File: config.mk
export PLATFORM = ihp-sg13g2
export DESIGN_NAME = press_target_counter
export DESIGN_NICKNAME = d
export VERILOG_FILES = /design/src/rtl/press_target_counter_pkg.sv /design/src/rtl/press_target_counter_debounce.sv /design/src/rtl/press_target_counter.sv
export SDC_FILE = /design/constraint.sdc
export NUM_CORES = 1
export LEC_CHECK = 0
export BUFFER_PORTS_ARGS = -buffer_cell sg13g2_buf_2
export CAP_MARGIN = 20
export CORE_UTILIZATION = 30
export DETAILED_ROUTE_END_ITERATION = 8
export MAX_ROUTING_LAYER = Metal4
export PLACE_DENSITY_LB_ADDON = 0.12
export SLEW_MARGIN = 5
export SYNTH_ARGS = -nofsm -noshare
export SYNTH_HDL_FRONTEND = slang
export SYNTH_HIERARCHICAL = 1
export SYNTH_SLANG_ARGS = --single-unit
export TNS_END_PERCENT = 5
File: constraint.sdc
create_clock -name clk -period 2 [get_ports clk]
set_input_delay 0 -clock clk [delete_from_list [all_inputs] [get_ports clk]]
set_output_delay 0 -clock clk [all_outputs]
set_load 0.05 [all_outputs]
File: src/rtl/press_target_counter_pkg.sv
// +--------------------------------------------------------------------+
// | led_ctrl_pkg : shared state type and default sizing for press path |
// | Rev 1.0                                                            |
// +--------------------------------------------------------------------+
`default_nettype none

package led_ctrl_pkg;

  typedef enum logic {
    CNT_COUNT = 1'b0,
    CNT_HOLD  = 1'b1
  } press_state_t;

  // 20 ms at 50 MHz
  localparam int DEBOUNCE_DEFAULT = 1_000_000;
  // 2^25 cycles spans two periods of the clk/2^24 animation clock
  localparam int HOLD_DEFAULT     = 33_554_432;
  localparam int TARGET_DEFAULT   = 10;
  localparam int CNT_W_DEFAULT    = 4;

endpackage

`default_nettype wire

File: src/rtl/press_target_counter_debounce.sv
// +--------------------------------------------------------------------+
// | btn_debounce : 2-flop sync, stability counter, registered press    |
// | Rev 1.0                                                            |
// +--------------------------------------------------------------------+
`default_nettype none

module btn_debounce
  import led_ctrl_pkg::*;
#(
  parameter int DEBOUNCE_CYCLES = DEBOUNCE_DEFAULT
) (
  input  logic clk,
  input  logic reset,
  input  logic btn_in,
  output logic level,
  output logic press_pulse
);

  localparam int              c_db_w    = $clog2(DEBOUNCE_CYCLES) + 1;
  localparam logic [c_db_w-1:0] c_db_last = c_db_w'(DEBOUNCE_CYCLES - 1);

  logic              sync1_q;
  logic              sync2_q;
  logic              level_q;
  logic              level_d;
  logic              level_prev_q;
  logic              pulse_q;
  logic [c_db_w-1:0] db_cnt_q;
  logic [c_db_w-1:0] db_cnt_d;

  // Any sample equal to the accepted level restarts the stability window.
  always_comb begin
    db_cnt_d = '0;
    level_d  = level_q;
    if (sync2_q != level_q) begin
      if (db_cnt_q == c_db_last) begin
        level_d = sync2_q;
      end else begin
        db_cnt_d = db_cnt_q + 1'b1;
      end
    end
  end

  always_ff @(posedge clk) begin
    if (!reset) begin
      sync1_q      <= 1'b0;
      sync2_q      <= 1'b0;
      db_cnt_q     <= '0;
      level_q      <= 1'b0;
      level_prev_q <= 1'b0;
      pulse_q      <= 1'b0;
    end else begin
      sync1_q      <= btn_in;
      sync2_q      <= sync1_q;
      db_cnt_q     <= db_cnt_d;
      level_q      <= level_d;
      level_prev_q <= level_q;
      pulse_q      <= level_q & ~level_prev_q;
    end
  end

  assign level       = level_q;
  assign press_pulse = pulse_q;

endmodule

`default_nettype wire

File: src/rtl/press_target_counter.sv
// +--------------------------------------------------------------------+
// | press_target_counter : counts debounced presses, holds a trigger   |
// | Rev 1.0                                                            |
// +--------------------------------------------------------------------+
`default_nettype none

module press_target_counter
  import led_ctrl_pkg::*;
#(
  parameter int DEBOUNCE_CYCLES = DEBOUNCE_DEFAULT,
  parameter int TARGET          = TARGET_DEFAULT,
  parameter int CNT_W           = CNT_W_DEFAULT,
  parameter int HOLD_CYCLES     = HOLD_DEFAULT
) (
  input  logic             clk,
  input  logic             reset,
  input  logic             btn_in,
  input  logic             clear,
  output logic             press_pulse,
  output logic [CNT_W-1:0] count,
  output logic             count_reached
);

  localparam int                  c_hold_w    = $clog2(HOLD_CYCLES) + 1;
  localparam logic [c_hold_w-1:0] c_hold_last = c_hold_w'(HOLD_CYCLES - 1);
  localparam logic [CNT_W-1:0]    c_target    = CNT_W'(TARGET);

  if (CNT_W < 1 || CNT_W > 30) begin : g_bad_cnt_w
    $error("press_target_counter: CNT_W must be in 1..30");
  end

  if (TARGET < 1 || TARGET >= (1 << CNT_W)) begin : g_bad_target
    $error("press_target_counter: TARGET must satisfy 1 <= TARGET < 2**CNT_W");
  end

  if (DEBOUNCE_CYCLES < 1 || HOLD_CYCLES < 1) begin : g_bad_cycles
    $error("press_target_counter: DEBOUNCE_CYCLES and HOLD_CYCLES must be >= 1");
  end

  logic w_press;
  logic w_unused_level;

  btn_debounce #(
    .DEBOUNCE_CYCLES(DEBOUNCE_CYCLES)
  ) u_debounce (
    .clk        (clk),
    .reset      (reset),
    .btn_in     (btn_in),
    .level      (w_unused_level),
    .press_pulse(w_press)
  );

  press_state_t        state_q;
  logic [CNT_W-1:0]    count_q;
  logic                reached_q;
  logic [c_hold_w-1:0] hold_q;

  always_ff @(posedge clk) begin
    if (!reset) begin
      state_q   <= CNT_COUNT;
      count_q   <= '0;
      reached_q <= 1'b0;
      hold_q    <= '0;
    end else begin
      case (state_q)
        CNT_COUNT: begin
          // clear outranks a simultaneous press
          if (clear) begin
            count_q <= '0;
          end else if (w_press) begin
            if (count_q + 1'b1 == c_target) begin
              count_q   <= c_target;
              reached_q <= 1'b1;
              hold_q    <= '0;
              state_q   <= CNT_HOLD;
            end else begin
              count_q <= count_q + 1'b1;
            end
          end
        end
        CNT_HOLD: begin
          // presses are ignored here; count stays frozen at TARGET
          if (clear || hold_q == c_hold_last) begin
            reached_q <= 1'b0;
            count_q   <= '0;
            hold_q    <= '0;
            state_q   <= CNT_COUNT;
          end else begin
            hold_q <= hold_q + 1'b1;
          end
        end
      endcase
    end
  end

  assign press_pulse   = w_press;
  assign count         = count_q;
  assign count_reached = reached_q;

endmodule

`default_nettype wire

# Word-level counts from Yosys, hierarchy flattened
# Cells that the tools add are included.
# W data, S select, Z words.
dict set report word_totals {
  ff_bits 58
  inputBits 4
}
dict set report op_classes {
  add_sub_neg 3
  n_eq_ne 9
  n_mux 20
  bitwise_logic 5
  reduce_logical 6
}
# op count
set op_table {}
lappend op_table {{$mux W26} 4}
lappend op_table {{$pmux W26 S2} 1}
lappend op_table {{$add A26 B1 Y26 const B} 1}
lappend op_table {{$eq A26 B25 Y1 const B} 1}
lappend op_table {{$add A21 B1 Y21 const B} 1}
lappend op_table {{$eq A21 B20 Y1 const B} 1}
lappend op_table {{$mux W4} 4}
lappend op_table {{$mux W1} 8}
lappend op_table {{$pmux W4 S2} 1}
lappend op_table {{$add A4 B1 Y4 const B} 1}
lappend op_table {{$eq A4 B4 Y1 const B} 1}
lappend op_table {{$ne A2 B1 Y1 const B} 2}
lappend op_table {{$ne A2 B2 Y1 const B} 2}
lappend op_table {{$not A1 Y1} 4}
lappend op_table {{$pmux W1 S2} 2}
lappend op_table {{$reduce_and A2 Y1} 2}
lappend op_table {{$reduce_and A4 Y1} 1}
lappend op_table {{$ne A3 B2 Y1 const B} 1}
lappend op_table {{$reduce_and A3 Y1} 1}
lappend op_table {{$reduce_or A3 Y1} 1}
lappend op_table {{$and A1 B1 Y1} 1}
lappend op_table {{$logic_or A1 B1 Y1} 1}
lappend op_table {{$ne A1 B1 Y1} 1}

# Logic depth before layout (Yosys ltp)
# Gate-level depths: netlist of the first run.
dict set report logic_depth {
  word_depth 6
  depth_mapped 7
  depth_no_buf 5
}

# Hierarchy
# The synthesis of the first run kept the hierarchy.
# mod n_inst cells_per_inst area_per_inst_um2 seq_area_each_um2
set modules_own_cells {}
lappend modules_own_cells {press_target_counter 1 210 3403.7 1567.6}
lappend modules_own_cells {btn_debounce 1 128 2338.8 1273.7}

# Worst setup path before layout of the first run
# OpenSTA, ideal clock, no wires.
dict set report synth_timing {
  path_type {reg-to-reg}
  startpoint {register count_q[0] (netlist: count[0])}
  endpoint {register hold_q[8]}
  setup_ps 138
  arrival_time_ps 1247
  required_ps 1862
  path_slack_ps 614
  path_stages_with_launch 8
  n_path_buf 2
  synth_period_minus_slack_ps 1386
  cell_sequence {dfrbpq_1 -> nand2_1 -> nor3_2 -> o21ai_1 -> buf_4 -> buf_8 -> or3_2 -> a221oi_1}
}
dict set report synth_between {
  elab_chain_cells 4
}
# item line_no
set synth_lines {}
lappend synth_lines {{start: declaration} press_target_counter.sv:54} ;# logic [CNT_W-1:0] count_q;
lappend synth_lines {{start signal: assignment} press_target_counter.sv:72} ;# count_q <= c_target;
lappend synth_lines {{start signal: assignment} press_target_counter.sv:77} ;# count_q <= count_q + 1'b1;
lappend synth_lines {{$add A4 B1 Y4} press_target_counter.sv:71} ;# if (count_q + 1'b1 == c_target) begin
lappend synth_lines {{$eq A4 B4 Y1} press_target_counter.sv:71}
lappend synth_lines {{$ne A2 B2 Y1 (no source line)} --}
lappend synth_lines {{$reduce_and A3 Y1 (no source line)} --}
lappend synth_lines {{end signal: assignment} press_target_counter.sv:89} ;# hold_q <= hold_q + 1'b1;
lappend synth_lines {{end: declaration} press_target_counter.sv:56} ;# logic [c_hold_w-1:0] hold_q;
# Every way passes these cells.
# A chain may end at the register's enable or synchronous reset.

# Final worst setup path of the first run
dict set report layout_timing {
  startpoint {register u_debounce.pulse_q (netlist: u_debounce/press_pulse)}
  endpoint {register hold_q[9]}
}
dict set report layout_between {
  elab_chain_cells 2
}
# item line_no
set layout_lines {}
lappend layout_lines {{start: declaration} press_target_counter_debounce.sv:27} ;# logic pulse_q;
lappend layout_lines {{start signal: assignment} press_target_counter_debounce.sv:58} ;# pulse_q <= level_q & ~level_prev_q;
lappend layout_lines {{$ne A2 B1 Y1 (no source line)} --}
lappend layout_lines {{$reduce_and A3 Y1 (no source line)} --}
# Every way passes these cells.

==> results of run 1 <==
-- power by group --
| group | internal [mW] | switching, mW |
|---|---|---|
| clock network | 0.610 | 0.356 |
| registers | 1.57 | 0.000933 |
| logic | 0.0108 | 0.0253 |
| total | 2.19 | 0.382 |
-- sequential cells by signal (all words and copies together), names as in the netlist --
signal	count
hold_q	26
u_debounce/db_cnt_q	21
count	4
count_reached	1
state_q	1
u_debounce/level	1
u_debounce/level_prev_q	1
u_debounce/press_pulse	1
u_debounce/sync1_q	1
u_debounce/sync2_q	1
-- layout make-up --
cell class | instances | area, um2 | area share
flip-flops and latches | 58 | 2840 | 0.428
multi-input cells | 239 | 2550 | 0.383
tie cells | 58 | 421 | 0.0633
clock buffers | 17 | 392 | 0.0590
repair buffers | 35 | 308 | 0.0464
inverters | 19 | 103 | 0.0156
clock inverters | 6 | 32.7 | 0.00491
-- placed cells by master (no fill, tap or decap), types with 13 or more instances in the layout --
cell	n
nor3_1	29
buf_1	21
nand4_1	16
buf_8	16
dfrbpq_1	58
inv_1	25
o21ai_1	29
nor4_1	14
a221oi_1	15
tiehi	58
nor2_1	18
nand3_1	13
nand2_1	17
xnor2_1	16
-- critical path: cells and delay by family (launching register included) --
| kind | cells | cell delay (ns) |
|---|---|---|
| simple gates | 3 | 0.58 |
| compound gates | 2 | 0.33 |
| flops | 1 | 0.23 |
| buf+inv | 1 | 0.21 |
-- cell families (layout without fill, tap and decap cells) --
| kind of cell | after synthesis | after routing | share of synthesized area |
|---|---|---|---|
| buf+inv | 39 | 77 | 0.0591 |
| xor+xnor | 21 | 21 | 0.0531 |
| flops | 58 | 58 | 0.495 |
| simple gates | 155 | 155 | 0.266 |
| compound gates | 57 | 57 | 0.106 |
| mux | 6 | 6 | 0.0190 |
| other cells | 2 | 58 | 0.00253 |
-- how the worst min path moves through the flow --
| stage | from | end | slack (ns) | depth (start not counted) |
|---|---|---|---|---|
| finish | reset | u_debounce/sync2_q$_SDFF_PN0_ | 0.22 | 3 |
| CTS | reset | u_debounce/sync2_q$_SDFF_PN0_ | 0.21 | 3 |
| floorplan | reset | hold_q[0]$_SDFFE_PN0P_ | 0.09 | 1 |
| global route | reset | u_debounce/sync2_q$_SDFF_PN0_ | 0.21 | 3 |
| detailed placement | btn_in | u_debounce/sync1_q$_SDFF_PN0_ | 0.16 | 2 |
| global placement | btn_in | u_debounce/sync1_q$_SDFF_PN0_ | 0.16 | 2 |
-- layer usage --
metal   GRT usage  up-vias
Metal1          -     1397
Metal2      0.112     1106
Metal3     0.0743       24
Metal5          -        -
Metal4          0        0
-- synth_stat cells, drive strengths merged --
cell    number
inv         19
and2        10
nor2        19
o21ai       29
and4         5
nand4       16
a221oi      15
nor3        31
xor2         5
nor2b        6
nand3b       2
or2          3
a22oi        2
nand2       17
xnor2       16
buf         20
dfrbpq      58
nand3       13
or3         13
tiehi        2
nor4        15
nand2b       1
a21oi       11
mux2         6
and3         3
or4          1
==> impl_metrics.yaml, run 1 <==
die:
  rows: 36
  num_tap_cells: 0
  io_pins: 10
  dieArea_um2: 30100
  die_h_um: 173
  fp.dieW_um: 173
  core_area_um2: 18700
  initial_core_util: 0.306
cts:
  cts_buffers: 17
  cts_setup_buffers: 0
  clock_latency_ns: 0.33
  cts.sinks: 58
  cts.path.max_buffers: 2
  cts_tree: "built"
  ctsHoldBuffers: 4
  cts-root-buf: "buf_4"
  cts.clk_slew.worst_paths_ns: 0.03
  ctsHtreeMaxLevel: 4
  ctsResizeCount: 0
worst_hold_path:
  hold_class: "in -> reg"
global_route:
  overflow: 0
  grt_first_pass_wirelength_mm: 15.7
  grt_pass1_vias: 2620
  antenna_found_initial: 0
  grt_max_degree: 17
  track_usage: 0.0631
finish:
  synthToLayoutAreaGrowth_pct: 15.7
  nets: 432
  fill_cells: 1242
  fin_cells: 432
  drive_above_1_share: 0.0764
  final_core_util: 0.355
  stdcell_area_um2: 6650
  n_antenna_cell: 0
setup_path:
  crit_chain: "nand2_1 > nor3_2 > o21ai_1 > nor2_2 > buf_1 > a221oi_1"
  critPathLaunchType: "flip-flop"
  slowest_delay_ns: 0.23
  required_ns: 2.19
  endpoint_kind: "flip-flop"
  reg2regPathDepth: 6
  crit_start: "u_debounce/press_pulse$_SDFF_PN0_"
  regToRegEndpoint: "hold_q[9]$_SDFFE_PN0P_"
  worstSetupEndpoint: "hold_q[9]$_SDFFE_PN0P_"
  r2r_slack_ns: 0.51
  slowest_stage: "dfrbpq_1"
  cp_max_fo: 8
  crit_arrival_ns: 1.69
  crit_type: "reg -> reg"
  rr_startpoint: "u_debounce/press_pulse$_SDFF_PN0_"
timing:
  hold_slack_ns: 0.220
  setup_viol_count_final: 0
  fin_crit_ns: 1.49
  rsz0062_at_grt: "no"
  drv_fanout: 1
  drv_slew: 0
  hold_viol_final: 0
  max_freq_mhz: 670
  slew_headroom: 0.852
  tns_ns: 0
  timing.final.crit_share: 0.746
  worst_slack_ns: 0.507
  tightest_slew_ns: 0.372
  finClkSkew_ns: 0.00361
job:
  maxCapViolations: 0
place:
  dp_worst_setup_slack_ns: 0.533
  dpl_cell_area_um2: 6160
  dp.cells: 405
  hpwlAfterDp_mm: 6.69
  place.gp.congestion: 0.553
  port_buffers: 9
synth:
  ys_seq_area_frac: 0.495
  synth.distinct_cells: 34
  avgSynthCellArea_um2: 17.0
  ys_ff_latch: 58
  synthCells: 338
  synth_top_area_share: 0.495
  synth_largest_area_cell: "dfrbpq_1"
  syn_area_um2: 5740
  ys_top_cells_by_area: "dfrbpq_1, nor3_1, o21ai_1"
  ys.warnings.count: 4
routing:
  dr.pass1.iters: 4
  avgViaCountPerCell: 5.85
  vias: 2527
  wirelength_mm: 9.29
  wl_metal4_um: 79
  drc: 0
  wl_metal3_mm: 4.21
  wirelength_metal2_mm: 5.00
  postRouteAntennaNets: 0
  avgRoutedWirePerCell_um: 21.5
  top_layer: "Metal4"
  drt_iter0_markers: 124
power_and_ir_drop:
  p_per_area_nw_per_um2: 388
  power_mw: 2.58
  leakage_nw: 772
  ir_worst_vdd_mv: 2.83
run_status:
  status: "complete, but fails checks"
  violations: "fanout limit"
No activity file was read; power rests on OpenSTA's default activity.
==> run 2, diff against run 1 <==
==> constraint.sdc (replaced) <==
create_clock -name clk -period 1.4 [get_ports clk]
set_input_delay 0 -clock clk [delete_from_list [all_inputs] [get_ports clk]]
set_output_delay 0 -clock clk [all_outputs]
set_load 0.05 [all_outputs]
==> run 2 against run 1 <==
Net effect: non-clock buffer count increased by 23; highest routed layer unchanged; cell count grew 5.3%; critical path type unchanged; sequential power is 43% higher; register-to-register slack got worse by 0.42 ns; hold slack better by 0.0068 ns; clock skew is essentially flat; flip-flop and latch count is the same; critical path depth shrank 1; clock-buffer cell count unchanged; the flow still finishes with violations (fanout limit).
==> impl_metrics.yaml, run 2 (same netlist as run 1, synthesis figures left out) <==
run_status:
  status: "complete, but fails checks"
  violations: "fanout limit"
routing:
  avgViaCountPerCell: 5.84
  wirelength_metal2_mm: 5.05
  drc: 0
  wl_metal4_um: 125
  dr.pass1.iters: 4
  wirelength_mm: 9.42
  postRouteAntennaNets: 0
  drt_iter0_markers: 124
  wl_metal3_mm: 4.25
  vias: 2658
  avgRoutedWirePerCell_um: 20.7
setup_path:
  critPathBufInv: 0
  critPathLaunchType: "flip-flop"
  rr_startpoint: "hold_q[7]$_SDFFE_PN0P_"
  endpoint_kind: "flip-flop"
  cp_top_family: "simple AND/OR/NAND/NOR gates"
  crit_type: "reg -> reg"
  cp_max_fo: 7
  crit_chain: "and4_1 > and4_2 > nand4_1 > or3_1 > a221oi_1"
  crit_arrival_ns: 1.51
  required_ns: 1.59
  crit_start: "hold_q[7]$_SDFFE_PN0P_"
  slowest_delay_ns: 0.26
  slowest_stage: "and4_2"
place:
  place.gp.congestion: 0.554
  port_buffers: 9
  hpwlAfterDp_mm: 6.86
global_route:
  overflow: 0
  grt_pass1_vias: 2794
  track_usage: 0.0630
  antenna_found_initial: 0
  grt_max_degree: 17
  grt_first_pass_wirelength_mm: 16.0
finish:
  most-common-layout-cells: "dfrbpq_1, tiehi, buf_1, nor3_1, o21ai_1"
  largest_reg_flops: 26
  n_antenna_cell: 0
  drive_above_1_share: 0.0945
  synthToLayoutAreaGrowth_pct: 19.3
  regMostFlops: "hold_q"
  final_core_util: 0.365
  nets: 455
die:
  fp.dieW_um: 173
  io_pins: 10
  initial_core_util: 0.306
  rows: 36
  core_area_um2: 18700
  num_tap_cells: 0
  die_h_um: 173
  dieArea_um2: 30100
timing:
  finClkSkew_ns: 0.00340
  setup_viol_count_final: 0
  drv_fanout: 1
  drv_slew: 0
  fin_crit_ns: 1.32
  slew_headroom: 0.898
  max_freq_mhz: 760
  rsz0062_at_grt: "yes"
  timing.final.crit_share: 0.940
  hold_viol_final: 0
  tightest_slew_ns: 0.256
power_and_ir_drop:
  switchingPower_mw: 0.541
  clkPwrFrac: 0.374
  p_seq_frac: 0.611
  power_mw: 3.67
  p_int_mw: 3.13
  leakage_nw: 760
  comb_power_share: 0.014
  p_per_area_nw_per_um2: 537
  ir_worst_vdd_mv: 8.19
  swShare: 0.147
cts:
  cts.clk_slew.worst_paths_ns: 0.03
  cts-root-buf: "buf_4"
  clock_latency_ns: 0.33
  ctsHtreeMaxLevel: 4
  cts.sinks: 58
  cts_tree: "built"
  cts.path.max_buffers: 2
  cts_buffers: 17
worst_hold_path:
  hold_class: "reg -> reg"
  hold_start: "u_debounce/level_prev_q$_SDFF_PN0_"
job:
  maxCapViolations: 0
## run 2: power groups by stage
| stage | Clock [mW] | Sequential [mW] | Combinational [mW] |
|---|---|---|---|
| 2_1_floorplan | 0 | 2.27 | 0.0341 |
| 3_3_place_gp | 0 | 2.27 | 0.0445 |
| 3_5_place_dp | 0 | 2.27 | 0.0443 |
| 4_1_cts | 1.42 | 2.25 | 0.0511 |
| 5_1_grt | 1.50 | 2.24 | 0.0608 |
| 6_report | 1.38 | 2.25 | 0.0528 |
## run 2: path summary, 6_finish.rpt
kind         depth (start not counted)                                 to  slack [ns]
max                                  5            hold_q[23]$_SDFFE_PN0P_        0.08
min reg2reg                          1  u_debounce/press_pulse$_SDFF_PN0_        0.23
max reg2reg                          5            hold_q[23]$_SDFFE_PN0P_        0.08
min                                  1  u_debounce/press_pulse$_SDFF_PN0_        0.23
## run 2: layer usage
metal,vias to the layer above,track usage,part of all wire
Metal4,0,0.000150,0.013
Metal2,1190,0.110,0.54
Metal1,1446,-,-
Metal3,22,0.0753,0.45
Metal5,-,-,0
## run 2: metrics by stage
step / setup TNS, ns / cells / area, um2 / worst slack [ns] / hold slack, ns
floorplan: 0 / 394 / 6150 / 0.0143 / 0.0865
global placement: 0 / 425 / 6310 / 0.105 / 0.157
detailed placement: 0 / 425 / 6310 / 0.0786 / 0.160
CTS: 0 / 452 / 6800 / 0.0622 / 0.226
global route: -0.0257 / 455 / 6850 / -0.0257 / 0.230
finish: 0 / 455 / 6850 / 0.0840 / 0.226
## run 2: area by class of cell
| cell class | instances | area (um2) |
|---|---|---|
| tie cells | 58 | 421 |
| repair buffers | 58 | 504 |
| fillers | 1244 | 11900 |
| inverters | 19 | 103 |
| clock buffers | 17 | 392 |
| multi-input cells | 239 | 2550 |
| flip-flops and latches | 58 | 2840 |
| clock inverters | 6 | 32.7 |
## run 2: what timing repair did
action / 4_1_cts / 5_1_grt
setup endpoints to repair: 0 / 32
hold buffers: 4 / 0
setup buffers: 0 / 3
gates resized for setup: 0 / 3
hold endpoints to repair: 11 / 0
